--- src/rtl/rs232_loader_pkg.sv ---
// rtl/rs232_loader_pkg.sv - shared states and protocol constants for the RS232 burst loader
// CSUM state exists only when RS232_LOADER_CHECKSUM_EN is defined.
package rs232_loader_pkg;

  typedef enum logic [2:0] {
    IDLE,
    ADDR,
    LEN,
    DATA,
    WRITE,
`ifdef RS232_LOADER_CHECKSUM_EN
    CSUM,
`endif
    ACK
  } state_e;

  localparam logic [7:0] CMD_WRITE = 8'h57;
  localparam logic [7:0] ACK_OK    = 8'hA5;
  localparam logic [7:0] ACK_ERR   = 8'h5A;

endpackage

--- src/rtl/rs232_byte_packer.sv ---
// rtl/rs232_byte_packer.sv - shifts NBYTES bytes in MSB-first, flags the final byte
module rs232_byte_packer #(
  parameter int NBYTES = 4
) (
  input  logic                  clk,
  input  logic                  rst_n,
  input  logic                  shift,
  input  logic [7:0]            din,
  output logic [8*NBYTES-1:0]   data,
  output logic                  done
);

  localparam int CW = (NBYTES > 1) ? $clog2(NBYTES) : 1;
  localparam logic [CW-1:0] LAST = CW'(NBYTES - 1);

  logic [CW-1:0]         cnt_q, cnt_d;
  logic [8*NBYTES-1:0]   data_q, data_d;
  logic [8*NBYTES+7:0]   shifted;

  // done is combinational so the caller can change state on the same edge the last byte lands
  always_comb begin
    shifted = {data_q, din};
    data_d  = data_q;
    cnt_d   = cnt_q;
    done    = 1'b0;
    if (shift) begin
      data_d = shifted[8*NBYTES-1:0];
      if (cnt_q == LAST) begin
        cnt_d = '0;
        done  = 1'b1;
      end else begin
        cnt_d = cnt_q + 1'b1;
      end
    end
  end

  always_ff @(posedge clk or negedge rst_n) begin
    if (!rst_n) begin
      cnt_q  <= '0;
      data_q <= '0;
    end else begin
      cnt_q  <= cnt_d;
      data_q <= data_d;
    end
  end

  assign data = data_q;

endmodule

--- src/rtl/rs232_burst_loader.sv ---
// rtl/rs232_burst_loader.sv - UART command parser issuing burst memory writes and an ack byte
// Optional running-XOR checksum stage enabled by RS232_LOADER_CHECKSUM_EN.
module rs232_burst_loader
  import rs232_loader_pkg::*;
#(
  parameter int DATA_BYTES = 4,
  parameter int ADDR_BYTES = 4,
  parameter int PTR_W      = 3
) (
  input  logic                    clk,
  input  logic                    rst,
  input  logic                    enable,
  output logic [7:0]              oInfobyte,
  output logic [8*DATA_BYTES-1:0] dout,
  output logic [8*ADDR_BYTES-1:0] addr_out,
  output logic                    we,
  output logic [7:0]              iData_RS232,
  output logic                    WriteEnable_RS232,
  input  logic                    oWrBuffer_full_RS232,
  input  logic [7:0]              oData_RS232,
  output logic [PTR_W-1:0]        read_addr_RS232,
  input  logic [PTR_W-1:0]        rx_addr_RS232
);

  localparam int AW = 8*ADDR_BYTES;
  localparam int DW = 8*DATA_BYTES;

  state_e            state_q, state_d;
  logic [PTR_W-1:0]  rd_ptr_q, rd_ptr_d;
  logic [AW-1:0]     addr_q, addr_d;
  logic [8:0]        cnt_q, cnt_d;
  logic [5:0]        burst_q, burst_d;
  logic              consume, addr_done, data_done;
  logic [AW-1:0]     addr_pk;
  logic [DW-1:0]     data_pk;
  logic              csum_err;
`ifdef RS232_LOADER_CHECKSUM_EN
  logic [7:0]        xor_q, xor_d;
  logic              err_q, err_d;
  assign csum_err = err_q;
`else
  assign csum_err = 1'b0;
`endif

  always_comb begin
    consume = 1'b0;
    if (enable && (rd_ptr_q != rx_addr_RS232)) begin
      case (state_q)
        IDLE, ADDR, LEN, DATA: consume = 1'b1;
`ifdef RS232_LOADER_CHECKSUM_EN
        CSUM:                  consume = 1'b1;
`endif
        default:               consume = 1'b0;
      endcase
    end
  end

  rs232_byte_packer #(.NBYTES(ADDR_BYTES)) u_addr_pk (
    .clk(clk), .rst_n(rst), .shift(consume && (state_q == ADDR)),
    .din(oData_RS232), .data(addr_pk), .done(addr_done)
  );

  rs232_byte_packer #(.NBYTES(DATA_BYTES)) u_data_pk (
    .clk(clk), .rst_n(rst), .shift(consume && (state_q == DATA)),
    .din(oData_RS232), .data(data_pk), .done(data_done)
  );

  always_ff @(posedge clk or negedge rst) begin
    if (!rst) begin
      state_q  <= IDLE;
      rd_ptr_q <= '0;
      addr_q   <= '0;
      cnt_q    <= '0;
      burst_q  <= '0;
`ifdef RS232_LOADER_CHECKSUM_EN
      xor_q    <= '0;
      err_q    <= 1'b0;
`endif
    end else begin
      state_q  <= state_d;
      rd_ptr_q <= rd_ptr_d;
      addr_q   <= addr_d;
      cnt_q    <= cnt_d;
      burst_q  <= burst_d;
`ifdef RS232_LOADER_CHECKSUM_EN
      xor_q    <= xor_d;
      err_q    <= err_d;
`endif
    end
  end

  always_comb begin
    state_d  = state_q;
    rd_ptr_d = rd_ptr_q + PTR_W'(consume);
    addr_d   = addr_q;
    cnt_d    = cnt_q;
    burst_d  = burst_q;
`ifdef RS232_LOADER_CHECKSUM_EN
    xor_d    = xor_q;
    err_d    = err_q;
    if (consume && (state_q != IDLE) && (state_q != CSUM)) xor_d = xor_q ^ oData_RS232;
`endif
    case (state_q)
      IDLE: if (consume && (oData_RS232 == CMD_WRITE)) begin
        state_d = ADDR;
`ifdef RS232_LOADER_CHECKSUM_EN
        xor_d   = CMD_WRITE;
`endif
      end
      ADDR: if (addr_done) state_d = LEN;
      // the address packer is complete by now; latch it so WRITE can increment a private copy
      LEN: if (consume) begin
        addr_d  = addr_pk;
        cnt_d   = (oData_RS232 == 8'h00) ? 9'd256 : {1'b0, oData_RS232};
        state_d = DATA;
      end
      DATA: if (data_done) state_d = WRITE;
      WRITE: if (enable) begin
        addr_d = addr_q + 1'b1;
        cnt_d  = cnt_q - 9'd1;
`ifdef RS232_LOADER_CHECKSUM_EN
        state_d = (cnt_q == 9'd1) ? CSUM : DATA;
`else
        state_d = (cnt_q == 9'd1) ? ACK : DATA;
`endif
      end
`ifdef RS232_LOADER_CHECKSUM_EN
      CSUM: if (consume) begin
        err_d   = (oData_RS232 != xor_q);
        state_d = ACK;
      end
`endif
      ACK: if (enable && !oWrBuffer_full_RS232) begin
        burst_d = burst_q + 6'd1;
        state_d = IDLE;
      end
      default: state_d = IDLE;
    endcase
  end

  always_comb begin
    we                = (state_q == WRITE) && enable;
    WriteEnable_RS232 = (state_q == ACK) && enable && !oWrBuffer_full_RS232;
    iData_RS232       = 8'h00;
    if (state_q == ACK) iData_RS232 = csum_err ? ACK_ERR : ACK_OK;
    oInfobyte         = {(state_q != IDLE), csum_err, burst_q};
    dout              = data_pk;
    addr_out          = addr_q;
    read_addr_RS232   = rd_ptr_q;
  end

endmodule

--- config.mk ---
export PLATFORM = asap7
export DESIGN_NAME = rs232_burst_loader
export DESIGN_NICKNAME = d
export VERILOG_FILES = /design/src/rtl/rs232_loader_pkg.sv /design/src/rtl/rs232_byte_packer.sv /design/src/rtl/rs232_burst_loader.sv
export SDC_FILE = /design/constraint.sdc
export NUM_CORES = 1
export LEC_CHECK = 0
export ABC_AREA = 1
export BUFFER_PORTS_ARGS = -buffer_cell BUFx2_ASAP7_75t_R
export CORE_AREA = 1 1 17.1 17.3
export CORNER = TC
export DETAILED_ROUTE_END_ITERATION = 12
export DIE_AREA = 0 0 18.1 18.3
export GPL_TIMING_DRIVEN = 0
export REMOVE_ABC_BUFFERS = 1
export SLEW_MARGIN = 25
export SYNTH_ARGS = -nofsm -noshare
export SYNTH_HDL_FRONTEND = slang
export SYNTH_SLANG_ARGS = --single-unit
--- constraint.sdc ---
# times in ps, capacitances in fF
create_clock -name clk -period 300 [get_ports clk]
set_input_delay 0 -clock clk [delete_from_list [all_inputs] [get_ports clk]]
set_output_delay 0 -clock clk [all_outputs]
set_load 1 [all_outputs]
==> run summary, run 1 <==
The tools report the gate count after technology mapping as 769. Leaving out fill and tap cells, the most frequent cells in the layout are 145 x BUFx2_ASAP7_75t_R, 121 x DFFASRHQNx1_ASAP7_75t_R, 121 x TIEHIx1_ASAP7_75t_R, 117 x INVx1_ASAP7_75t_R, 104 x AO21x1_ASAP7_75t_R. After clock tree synthesis, the clock-pin slew on the worst setup and hold paths is 18 ps.

The critical path contains buffers and inverters numbering 3 combined. Across the run, the number of max-cap violations was 0. The number of endpoints failing setup at the final stage was 1. The worst setup path is launched from a register. For this design, the slowest cell found on the critical path is DFFASRHQNx1_ASAP7_75t_R. Time the worst path needs with I/O delays and setup: 301.4 ps.

The global-route wire length before repair is 3326 µm. The worst hold path begins at oData_RS232[4]. The via count of the first global-routing pass is 6831. For this run, the detailed router's first-pass iteration total came to 4.

The worst register-to-register path has a depth of 9. The top-level port count is 100. The count of warnings emitted by yosys came out at 1. The run gives -1 ps as the worst reg-to-reg setup slack.

The internal power of the cells totals 1.728 mW. In this run the tool buffered the top-level ports with 94 buffer cells. Setup repair after global routing could not meet its margin everywhere.

For the final worst-path setup slack, the log shows -1.391 ps. The checks that failed: setup timing. Relative to the synthesized area, the layout overhead comes to 33.24%. The floorplan die width is 18.10 µm, and the maximum fanout along the worst path is 5.

The detail route stage leaves a number of antenna-violating nets equal to 0. The final layout contains routed wiring with a total length of 2154 µm. After Yosys synthesis, and, or, nand and nor cells account for 24.10% of the synthesized area. The worst-case headroom to the max-slew limit was 38.27%; the HPWL after detailed placement was 1500 µm. In this design, the stage delay of the slowest critical-path cell is 68 ps. Summing every instance area after synthesis gives 102.1 µm². The worst hold path belongs to the class input pin to register. In the routed design, unresolved DRC markers number 0. The number of slew-limit violations in the final report is 0.

For the total overflow reported by the global router, the log shows 0. Dividing the detail-routed wire length by the instance count gives 1.766 µm. IR analysis of the VDD net gives a maximum drop of 5.985 mV. Of the total power, the clock network draws 18.5%. The run gives 7.702% as the total track usage.

The synthesized area divided by synthesized cell count was 0.1328 µm². The path with the worst hold slack has its endpoint at u_addr_pk.data[4]. In this run, the combinational gates consume 47.5% of the power. The flow ran to the end, but the final reports show violations. The worst register-to-register path begins at read_addr_RS232[2].

The leakage power figure is 107.7 nW, and the largest clock skew in the final design is 6.736 ps. Final sum of negative setup slack: -1.391 ps. The cell sitting at the root of the clock tree is a BUFx4_ASAP7_75t_R.

The run gives 49 as the pin count of the biggest net entering global routing. From bottom edge to top edge, the die measures 18.30 µm. After Yosys synthesis, full adders, half adders and majority gates account for 0% of the synthesized area. Summed over all nets, the switching power comes to 1.092 mW. Total power for the finished layout comes to 2.820 mW. For this configuration, the core starts out at a cell density of 39.30%. In this design, the largest share of critical-path delay is due to simple AND/OR/NAND/NOR gates. Before CTS, the worst setup slack after placement is -119.6 ps.

STA puts the critical path data arrival time at 364 ps. The clock tree buffer depth was 2; the cell count of the worst hold path was 6. Summed over its instances, the top area cell type makes up 44.92% of the synthesized netlist area.

Hold is met by 7.517 ps. The first routing iteration left 170 violations. The synthesized-area fraction occupied by ao, oa, aoi and oai cells came out at 19.16%. The logs give 0 for the total count of hold-check failures in the final report and 17 for the total clock buffers created by CTS. Using the TritonRoute via totals, the vias-per-cell ratio works out to 6.166. The tools report the number of H-tree levels as 4. Derived from the worst setup path, the maximum achievable clock frequency is 3318 MHz. The predominant post-synthesis flop cell was DFFASRHQNx1_ASAP7_75t_R. The register area share after synthesis was 44.92%. Walking the worst path, the cells encountered are XNOR2x1, OR3x1, NAND2x2, OAI21x1, BUFx6f, BUFx12f, BUFx12f, NAND2x2, OA21x2. At the pin with the least slew margin, the transition time is 197.5 ps. The reg-to-reg critical path endpoint was addr_out[13].

The power density over cell area came out at 20730 mW/mm². The synthesized design spends more area on one cell type than any other, namely DFFASRHQNx1_ASAP7_75t_R. Sorting the synthesized cells by area gives the leading types as DFFASRHQNx1_ASAP7_75t_R 45%, NOR2x1_ASAP7_75t_R 9.6%, AO21x1_ASAP7_75t_R 8.9%.

The critical path is of the register to register type. The floorplan step defined a die boundary enclosing 331.2 µm². In this run, distinct cell masters in the synthesized netlist total 32. The tools report the placer's final routability congestion estimate as 0.5359.

The detailed router placed 7522 vias in this run. At the worst endpoint, the required time is 363 ps. TritonCTS built the clock tree.

Net switching is 38.72% of the power. Leaving out fill and tap cells, the most frequent cell in the layout is BUFx2_ASAP7_75t_R. Of the total power, registers draw 34.0%. The dominant combinational cell family by area after synthesis was simple AND/OR/NAND/NOR gates. In this run, synthesis produced a sequential element count of 121. The xor/xnor cell area share of the yosys netlist works out to 3.042%.

The final critical path takes up 100.5% of the cycle. For the worst-skew pair, the clock arrives at the later sink with an insertion delay of 86 ps. Of all flip-flops after synthesis, the portion carrying an async set or reset was 100.0%.

In this run the core area contains 60 standard-cell rows. For the placeable core region, the log shows 259.8 µm². The final layout contains 1102 nets.

STA classifies the critical path endpoint as a register. The share of final-layout standard cells stronger than drive strength 1 came out at 32.45%. The number of antenna diodes in the final layout is 0.

The total number of clock tree sinks is 121.
[registers in the layout, summed over array words and instances (netlist names), 3 cells and up]
name	cells
addr_out	32
u_addr_pk.data	32
u_data_pk.data	32
cnt_q	9
burst_q	6
read_addr_RS232	3
state_q	3
[worst max-delay path by stage]
| stage | cells past startpoint | slack, ps | end | startpoint |
|---|---|---|---|---|
| final | 9 | -1 | addr_out[13] | read_addr_RS232[2] |
| after global routing | 9 | -13 | addr_out[13] | read_addr_RS232[2] |
| after CTS | 9 | -3 | u_data_pk.data[29] | read_addr_RS232[1] |
| after detailed placement | 12 | -120 | addr_out[28] | state_q[2] |
| after global placement | 7 | -567 | addr_out[5] | state_q[2] |
| after floorplan | 7 | -414 | addr_out[5] | state_q[2] |
[synthesized netlist by cell type (2+ instances only)]
cell                     count
AOI21x1_ASAP7_75t_R         20
NOR2x2_ASAP7_75t_R           2
AND4x1_ASAP7_75t_R           7
BUFx2_ASAP7_75t_R           29
OAI21x1_ASAP7_75t_R         39
INVx1_ASAP7_75t_R          121
NAND2x2_ASAP7_75t_R          4
AO21x1_ASAP7_75t_R         104
OR3x1_ASAP7_75t_R            9
OAI22x1_ASAP7_75t_R          2
NOR2x1_ASAP7_75t_R         112
NAND2x1_ASAP7_75t_R         70
XNOR2x1_ASAP7_75t_R          3
INVx2_ASAP7_75t_R            4
AND2x2_ASAP7_75t_R          22
NOR3x1_ASAP7_75t_R           5
DFFASRHQNx1_ASAP7_75t_R    121
AND3x1_ASAP7_75t_R          23
BUFx3_ASAP7_75t_R            6
AOI22x1_ASAP7_75t_R          3
NAND3x1_ASAP7_75t_R          5
AND5x1_ASAP7_75t_R           2
OA21x2_ASAP7_75t_R          28
OR4x1_ASAP7_75t_R            3
XOR2x2_ASAP7_75t_R          15
BUFx6f_ASAP7_75t_R           4
[kinds of logic after synthesis]
family | after synthesis
AOI/OAI and AO/OA | 196
xor gates and xnor gates | 19
buffers and inverters | 165
DFF | 121
other | 2
and+or+nand+nor | 266
[power groups by stage]
stage          clock network [mW]  logic (mW)  registers, mW
6_report                    0.521        1.34          0.960
5_1_grt                     0.543        1.42          0.975
4_1_cts                     0.526        1.28          0.953
3_5_place_dp                    0        1.18          0.970
3_3_place_gp                    0        1.15          0.971
2_1_floorplan                   0       0.899          0.945
[per-stage QoR]
stage               std cells  util (%)  cell area, µm²
floorplan                 853         -           104.2
global placement         1067     44.09           114.5
detailed placement       1091     45.82           119.0
CTS                      1196     50.61           131.5
global route             1220     52.36           136.0
finish                   1220     52.36           136.0
[repair_timing]
action	4_1_cts	5_1_grt
setup endpoints to repair	93	55
hold buffers	50	1
setup buffers	26	15
resized for setup	25	47
hold endpoints to repair	121	1
gates cloned	1	8
pin swaps	11	13
[area by class of cell]
class / instances / area (µm²)
tap: 120 / 3.499
multi-input combinational: 481 / 49.09
tie: 126 / 5.511
clock buffer: 19 / 3.776
clock inverter: 13 / 1.954
fill: 1420 / 123.8
timing repair buffer: 215 / 20.47
inverter: 125 / 5.876
sequential: 121 / 45.87
[layer usage]
layer | global-route usage [%] | share of wire [%] | vias up | routed length (µm)
M1 | - | - | 2921 | -
M4 | 2.336 | 7.7 | 75 | 165
M6 | 0 | 0 | 0 | 0
M2 | 17.74 | 38 | 4189 | 827
M7 | 0 | 0 | - | 0
M3 | 15.75 | 51 | 337 | 1109
M5 | 1.855 | 2.4 | 0 | 52
[worst min-delay path: stages]
cell                delay (ps)
BUFx2_ASAP7_75t_R           15
BUFx2_ASAP7_75t_R           17
BUFx2_ASAP7_75t_R           18
BUFx2_ASAP7_75t_R           20
AO21x1_ASAP7_75t_R          20
BUFx2_ASAP7_75t_R           18
Power figures use the tool's default switching activity.
==> run 2, diff against run 1 <==
Settings changed: CORE_AREA 1 1 17.1 17.3 to 1 1 15.4 15.6, DIE_AREA 0 0 18.1 18.3 to 0 0 16.4 16.6, PLACE_DENSITY set to 0.76, SYNTH_HIERARCHICAL set to 1, SYNTH_MINIMUM_KEEP_SIZE set to 0.
Clock period 300 ps to 320 ps, I/O delays scaled along.
==> run summary, run 2 <==
For the total count of hold-check failures in the final report, the log shows 0. The logs give 2140 µm for the total wire length and 47.57% for the worst-case headroom to the max-slew limit. Once layout is complete, the cells apart from fillers number 1238. The kind of start point of the critical path was a register. OpenSTA, run right after detailed placement, puts the worst setup slack at -106.2 ps. The clock net in this run drives a total of 121 sinks.

Wire segments on M3 add up to 1135 µm in the final route. The die is 16.60 µm tall. The simple-gate share of the synthesized area works out to 24.33%.

Cells with a size suffix above 1 make up 31.71% of the layout. Once placement finished, the instance area stood at 124.7 µm². Total die area: 272.2 µm².

Buffers placed on the I/O ports in this run total 94. The run gives 837 as the gate count after technology mapping. In this run the standard cell core region covers 205.5 µm². Setup repair after global routing could not meet its margin everywhere. The async set-or-reset flop fraction in the synthesized netlist works out to 100.0%. Data on the critical path arrives at its endpoint at 388 ps. The flow ran to the end, but the final reports show violations.

The library cell used most frequently in the layout, excluding fill and tap cells, is BUFx2_ASAP7_75t_R. TritonCTS built the clock tree. The total DRC errors in the routed layout came out at 0. The post-layout instance area is 136.3 µm², and the final antenna-violating net count is 0.

The clock slew seen by the registers of the worst setup and hold paths was 16 ps; the average via count per standard cell was 6.225. In this run the power density over the cells is 21790 mW/mm². The type of the worst setup path is register to register. By instance count, the leading cell after synthesis is INVx1_ASAP7_75t_R. The M4 routed wirelength was 186 µm; the pin count of the biggest net entering global routing was 51. In this run, the number of DRC markers left after iteration 0 of detailed routing was 151. After synthesis, the most frequently instantiated cells are 144 x INVx1_ASAP7_75t_R, 135 x NOR2x1_ASAP7_75t_R, 121 x DFFASRHQNx1_ASAP7_75t_R. The final reports fail on setup timing. By area, the combinational part of the netlist is dominated by simple AND/OR/NAND/NOR gates. The number of antenna repair diodes is 0, and the number of storage elements in the synthesis netlist is 121. The tools report the global-route wire length before repair as 3453 µm. Each instance of the synthesized netlist takes up on average 0.1328 µm². Summed over its instances, the top area cell type makes up 41.28% of the synthesized netlist area.

The slew at the pin with the worst max-slew slack works out to 167.8 ps. The logs give 66.32% for the share of the core filled with cells and 4 for the first-pass iteration count of the detailed router. For the clock insertion delay at the later pin of the skew report, the log shows 83 ps.

The worst setup path is captured at a register. The tools report the top-level port count as 100. In the finished design, the share of the clock period the worst path needs comes to 102.1%. The final sum of negative setup slack came out at -12.98 ps. Detailed placement ended at an HPWL of 1482 µm. The run gives 4.314 ps as the worst hold slack after final layout.

Yosys attributes the largest share of cell area to DFFASRHQNx1_ASAP7_75t_R 41%, NOR2x1_ASAP7_75t_R 11%, OAI21x1_ASAP7_75t_R 6.9%. At the end of routability-driven placement, the weighted congestion stood at 0.5611. Across all register-to-register paths, the minimum setup slack is -7 ps.

The layout net count is 1134. The largest clock skew in the final design was 6.169 ps. The via count of the first global-routing pass came out at 7328. For this block, wires on M2 add up to 770 µm. For this run, the top clock speed supported by timing is 3061 MHz.

The final worst-path setup slack was -6.677 ps. Along the worst path, the maximum fanout reaches 4. The floorplan die width came out at 16.40 µm. Global routing consumed, over all layers together, 9.740% of the routing resources. The library cells used most frequently in the layout, excluding fill and tap cells, are 141 x BUFx2_ASAP7_75t_R, 140 x INVx1_ASAP7_75t_R, 134 x NOR2x1_ASAP7_75t_R, 121 x DFFASRHQNx1_ASAP7_75t_R, 121 x TIEHIx1_ASAP7_75t_R.

The synthesized-area fraction occupied by ao, oa, aoi and oai cells came out at 19.89%. Sequential elements use 41.28% of the synthesized area. The tools report the total overflow reported by the global router as 0.

Type of the tightest min-delay check: input pin to register. In this run the deepest clock path goes through 2 buffers. The predominant post-synthesis flop cell was DFFASRHQNx1_ASAP7_75t_R. For this configuration, the core starts out at a cell density of 54.06%. Synthesis instantiated 35 different standard cells from the library. After floorplanning, the core was divided into 53 placement rows.

The total number of vias is 7706, and the count of warnings emitted by yosys is 34. Summing internal, switching and leakage power gives 2.971 mW. The tools report the worst voltage drop across the vdd grid as 6.272 mV.

The synthesized netlist occupies a cell area of 111.1 µm². The instance count after placement with tap cells included is 1132, and the number of slew-limit violations in the final report is 0. TritonCTS created 17 clock buffers. The tools report the leakage power figure as 97.27 nW.

The synthesized-area fraction occupied by adder cells is 0%, and the time the worst path needs with I/O delays and setup is 326.7 ps. The tree is rooted in a BUFx4_ASAP7_75t_R. Max-cap violations in this run came to 0.

The xor/xnor cell area share of the yosys netlist came out at 3.031%. The biggest area contributor in the post-synthesis netlist is DFFASRHQNx1_ASAP7_75t_R. The required time reported for the critical path endpoint is 381 ps, and the number of endpoints failing setup at the final stage is 4.

The area growth from synthesis to layout is 22.69%, and the number of H-tree levels is 4. After detailed routing, the average wire length per cell comes to 1.729 µm.
[run 2: cell count changes after synthesis, moves of 9 or more]
cell | previous run | this run
AO21x2_ASAP7_75t_R | 0 | 60
AOI21x1_ASAP7_75t_R | 20 | 34
BUFx12f_ASAP7_75t_R | 0 | 9
OA21x2_ASAP7_75t_R | 28 | 8
AO21x1_ASAP7_75t_R | 104 | 35
AND3x1_ASAP7_75t_R | 23 | 12
NOR2x1_ASAP7_75t_R | 112 | 135
OAI21x1_ASAP7_75t_R | 39 | 66
INVx1_ASAP7_75t_R | 121 | 144
NAND2x1_ASAP7_75t_R | 70 | 79
[run 2: cell type report]
| class | count | area, µm² |
|---|---|---|
| repair inverters | 1 | 0.08748 |
| clock inverters | 8 | 0.7144 |
| multi-input cells | 517 | 53.10 |
| clock buffers | 24 | 4.374 |
| tie cells | 126 | 5.511 |
| fillers | 1107 | 69.23 |
| well taps | 106 | 3.091 |
| inverters | 149 | 6.780 |
| flip-flops and latches | 121 | 45.87 |
| repair buffers | 186 | 16.80 |
[run 2: kinds of logic (layout without fill, tap and decap cells)]
| family | Yosys count | count (layout) |
|---|---|---|
| flip-flops | 121 | 121 |
| AO/OA/AOI/OAI | 206 | 206 |
| buffers and inverters | 195 | 368 |
| XOR/XNOR | 21 | 21 |
| other | 4 | 126 |
| AND/OR/NAND/NOR | 290 | 290 |
[run 2: routing by layer]
layer	track usage, %	vias to the layer above	share of wire [%]
M1	-	3018	-
M2	21.49	4211	36
M3	20.43	409	53
M4	3.226	68	8.7
M5	2.374	0	2.2
M6	0	0	0
M7	0	-	0
[run 2: path summary, 6_finish.rpt]
| kind | startpoint | end | depth (start not counted) |
|---|---|---|---|
| max | read_addr_RS232[1] | state_q[0] | 13 |
| max in group asynchronous | rst | u_data_pk/data[27] | 6 |
| min | oData_RS232[2] | u_addr_pk/data[2] | 5 |
| max reg2reg | read_addr_RS232[1] | state_q[0] | 13 |
| min reg2reg | cnt_q[3] | cnt_q[3] | 1 |
| min in group asynchronous | rst | u_addr_pk/data[26] | 5 |
[run 2: report_power, final]
part	internal (mW)	switching, mW
registers	0.762	0.222
logic	0.746	0.757
clock network	0.288	0.196
[run 2: timing repair]
| item | CTS | global route |
|---|---|---|
| endpoints found under the hold margin | 154 | 2 |
| setup buffers | 24 | 6 |
| hold buffers | 43 | 2 |
| pin swaps | 10 | 6 |
| gates cloned | 1 | 1 |
| gates resized for setup | 18 | 4 |
| setup endpoints to repair | 72 | 30 |
[run 2: critical path, stage by stage (launching register included)]
cell                     delay [ps]
DFFASRHQNx1_ASAP7_75t_R          66
XNOR2x2_ASAP7_75t_R              35
NOR2x1_ASAP7_75t_R               10
AOI21x1_ASAP7_75t_R              26
AND2x6_ASAP7_75t_R               33
INVx4_ASAP7_75t_R                 8
NOR3x2_ASAP7_75t_R               12
INVx2_ASAP7_75t_R                 9
NAND2x1_ASAP7_75t_R              14
NAND3x1_ASAP7_75t_R              19
BUFx6f_ASAP7_75t_R               22
AOI21x1_ASAP7_75t_R              19
NAND2x1_ASAP7_75t_R              14
OAI21x1_ASAP7_75t_R              15
==> run 3, diff against run 2 <==
Settings changed: MAX_ROUTING_LAYER set to M5.
==> run summary, run 3 (synthesis gave the netlist of run 2 again) <==
The run finished, with violations left. The checks that failed: setup timing. For the pin with the worst max-slew slack, the measured transition is 168.7 ps.

The leakage power figure is 97.27 nW. The initialized floorplan defines 53 standard-cell rows. The worst register-to-register path begins at read_addr_RS232[1]. The final worst-path setup slack was -5.933 ps; the initial core utilization was 54.06%. The later pin in the worst-skew pair is clocked with a latency of 84 ps.

For the total count of hold-check failures in the final report, the log shows 0. After layout, the worst path uses 101.9% of the clock period. The floorplan step set the die height to 16.60 µm. Across the routed clock network, the largest skew measured is 6.435 ps. 0 antenna diodes ended up in the layout. Summed over all failing endpoints, the final setup total negative slack is -8.634 ps.

End of the worst hold path: u_addr_pk/data[2]. The worst-case reg-to-reg path depth is 13. TritonCTS built the clock tree. Max-cap violations in this run came to 0. The logs give 2 for the number of endpoints failing setup at the final stage and 0.6179 for the placer's final routability congestion estimate. In this run the critical register-to-register path is captured at state_q[0].

The maximum fanout along the worst path is 4. After routing the design area is 136.3 µm². The core region is 205.5 µm². HPWL after detailed placement: 1482 µm. STA classifies the critical path startpoint as a register. For this block, the initial DRC count from the detailed router was 144.

Via count of the first global-routing pass: 7342. In this run the most critical hold path is launched from oData_RS232[2]. For the overall power of the completed layout, the log shows 2.971 mW. Dividing the detail-routed wire length by the instance count gives 1.729 µm.

Kind of capture point of the worst setup path: a register. CTS saw 121 sinks. The share of final-layout standard cells stronger than drive strength 1 came out at 31.71%.

For flop-to-flop paths, the worst setup slack is -6 ps. The cell chosen for the clock root is BUFx4_ASAP7_75t_R. The number of clock buffers added by TritonCTS is 17.

The tools report the layout net count as 1134. The time the worst path needs with I/O delays and setup was 325.9 ps; the area growth from synthesis to layout was 22.69%. The pin count of the biggest net entering global routing is 51. The H-tree was split into 4 levels. In this run the tool buffered the top-level ports with 94 buffer cells.

The tightest hold path in the finished design has a slack of 3.471 ps. In the layout the commonest cells are 141 x BUFx2_ASAP7_75t_R, 140 x INVx1_ASAP7_75t_R, 134 x NOR2x1_ASAP7_75t_R, 121 x DFFASRHQNx1_ASAP7_75t_R, 121 x TIEHIx1_ASAP7_75t_R. Setup repair after global routing could not meet its margin everywhere. Counting instances, the worst hold path has a depth of 5. The required time reported for the critical path endpoint was 381 ps. Type of the worst setup path: register to register. The final layout contains routed wiring with a total length of 2140 µm. The final antenna-violating net count is 0, and the achievable clock frequency is 3068 MHz. The min-delay analysis places its worst path in the category input pin to register. Clock-pin slew was measured on the worst setup and hold paths at 16 ps. The clock passes through at most 2 buffers. The total cell area at the placement stage came out at 124.7 µm². The top-level port count is 100, and the arrival time of the worst setup path is 387 ps. The total die area was 272.2 µm².

After detailed routing, the number of remaining DRC violations is 0. IR analysis of the VDD net gives a maximum drop of 6.267 mV. Number of slew-limit violations in the final report: 0. The total number of vias was 7673. For the global-route wire length before repair, the log shows 3451 µm.

Using the TritonRoute via totals, the vias-per-cell ratio works out to 6.198. Power spread over the standard cell area amounts to 21790 mW/mm². The first-pass iteration count of the detailed router was 4; the floorplan die width was 16.40 µm.

The total track usage was 12.68%; the worst-case headroom to the max-slew limit was 47.27%. After global routing the overflow that remains totals 0. The library cell used most frequently in the layout, excluding fill and tap cells, is BUFx2_ASAP7_75t_R.
[run 3: cell counts in the layout (fill, tap and decap cells not counted)]
Identical to the previous run, type by type.
[run 3: report_power, final]
group / switching, mW / internal, mW
clock network: 0.196 / 0.288
logic: 0.757 / 0.746
registers: 0.222 / 0.762
[run 3: what timing repair did]
item,4_1_cts,5_1_grt
pin swaps,10,6
cloned,1,1
setup buffers,24,6
gates resized for setup,18,4
setup endpoints to repair,72,30
hold buffers,43,2
hold endpoints to repair,154,2
[run 3: stage by stage]
stage | cells | utilization (%) | setup WS [ps]
after floorplan | 913 | - | -408.5
after global placement | 1113 | 58.61 | -571.5
after detailed placement | 1132 | 60.65 | -106.3
after CTS | 1231 | 65.99 | -2.642
after global routing | 1238 | 66.32 | -14.83
final | 1238 | 66.32 | -5.933
[run 3: routing by layer]
| metal | share of wire (%) | wire length [µm] | global-route usage, % | vias up |
|---|---|---|---|---|
| M1 | - | - | - | 3018 |
| M2 | 37 | 793 | 22.13 | 4174 |
| M3 | 53 | 1129 | 20.37 | 411 |
| M4 | 7.7 | 165 | 2.555 | 70 |
| M5 | 2.4 | 51 | 2.433 | 0 |
| M6 | 0 | 0 | - | 0 |
| M7 | 0 | 0 | - | - |
[run 3: worst max path at each step]
stage,from,endpoint,slack (ps),depth (start not counted)
after floorplan,state_q[2],addr_out[8],-408,7
after global placement,state_q[2],addr_out[8],-572,7
after detailed placement,state_q[2],addr_out[23],-106,7
after CTS,read_addr_RS232[1],state_q[0],-3,13
after global routing,read_addr_RS232[1],state_q[0],-15,13
final,read_addr_RS232[1],state_q[0],-6,13
[run 3: final cells by class]
type	count	area (µm²)
timing repair inverter	1	0.08748
multi-input combinational	517	53.10
sequential	121	45.87
timing repair buffer	186	16.80
tap	106	3.091
inverter	149	6.780
clock inverter	8	0.7144
fill	1107	69.23
tie	126	5.511
clock buffer	24	4.374
[run 3: critical path, stage by stage, from the launching register on]
cell and delay [ps]:
DFFASRHQNx1_ASAP7_75t_R 66, XNOR2x2_ASAP7_75t_R 35, NOR2x1_ASAP7_75t_R 10, AOI21x1_ASAP7_75t_R 25
AND2x6_ASAP7_75t_R 33, INVx4_ASAP7_75t_R 8, NOR3x2_ASAP7_75t_R 12, INVx2_ASAP7_75t_R 9
NAND2x1_ASAP7_75t_R 15, NAND3x1_ASAP7_75t_R 18, BUFx6f_ASAP7_75t_R 22, AOI21x1_ASAP7_75t_R 19
NAND2x1_ASAP7_75t_R 14, OAI21x1_ASAP7_75t_R 15
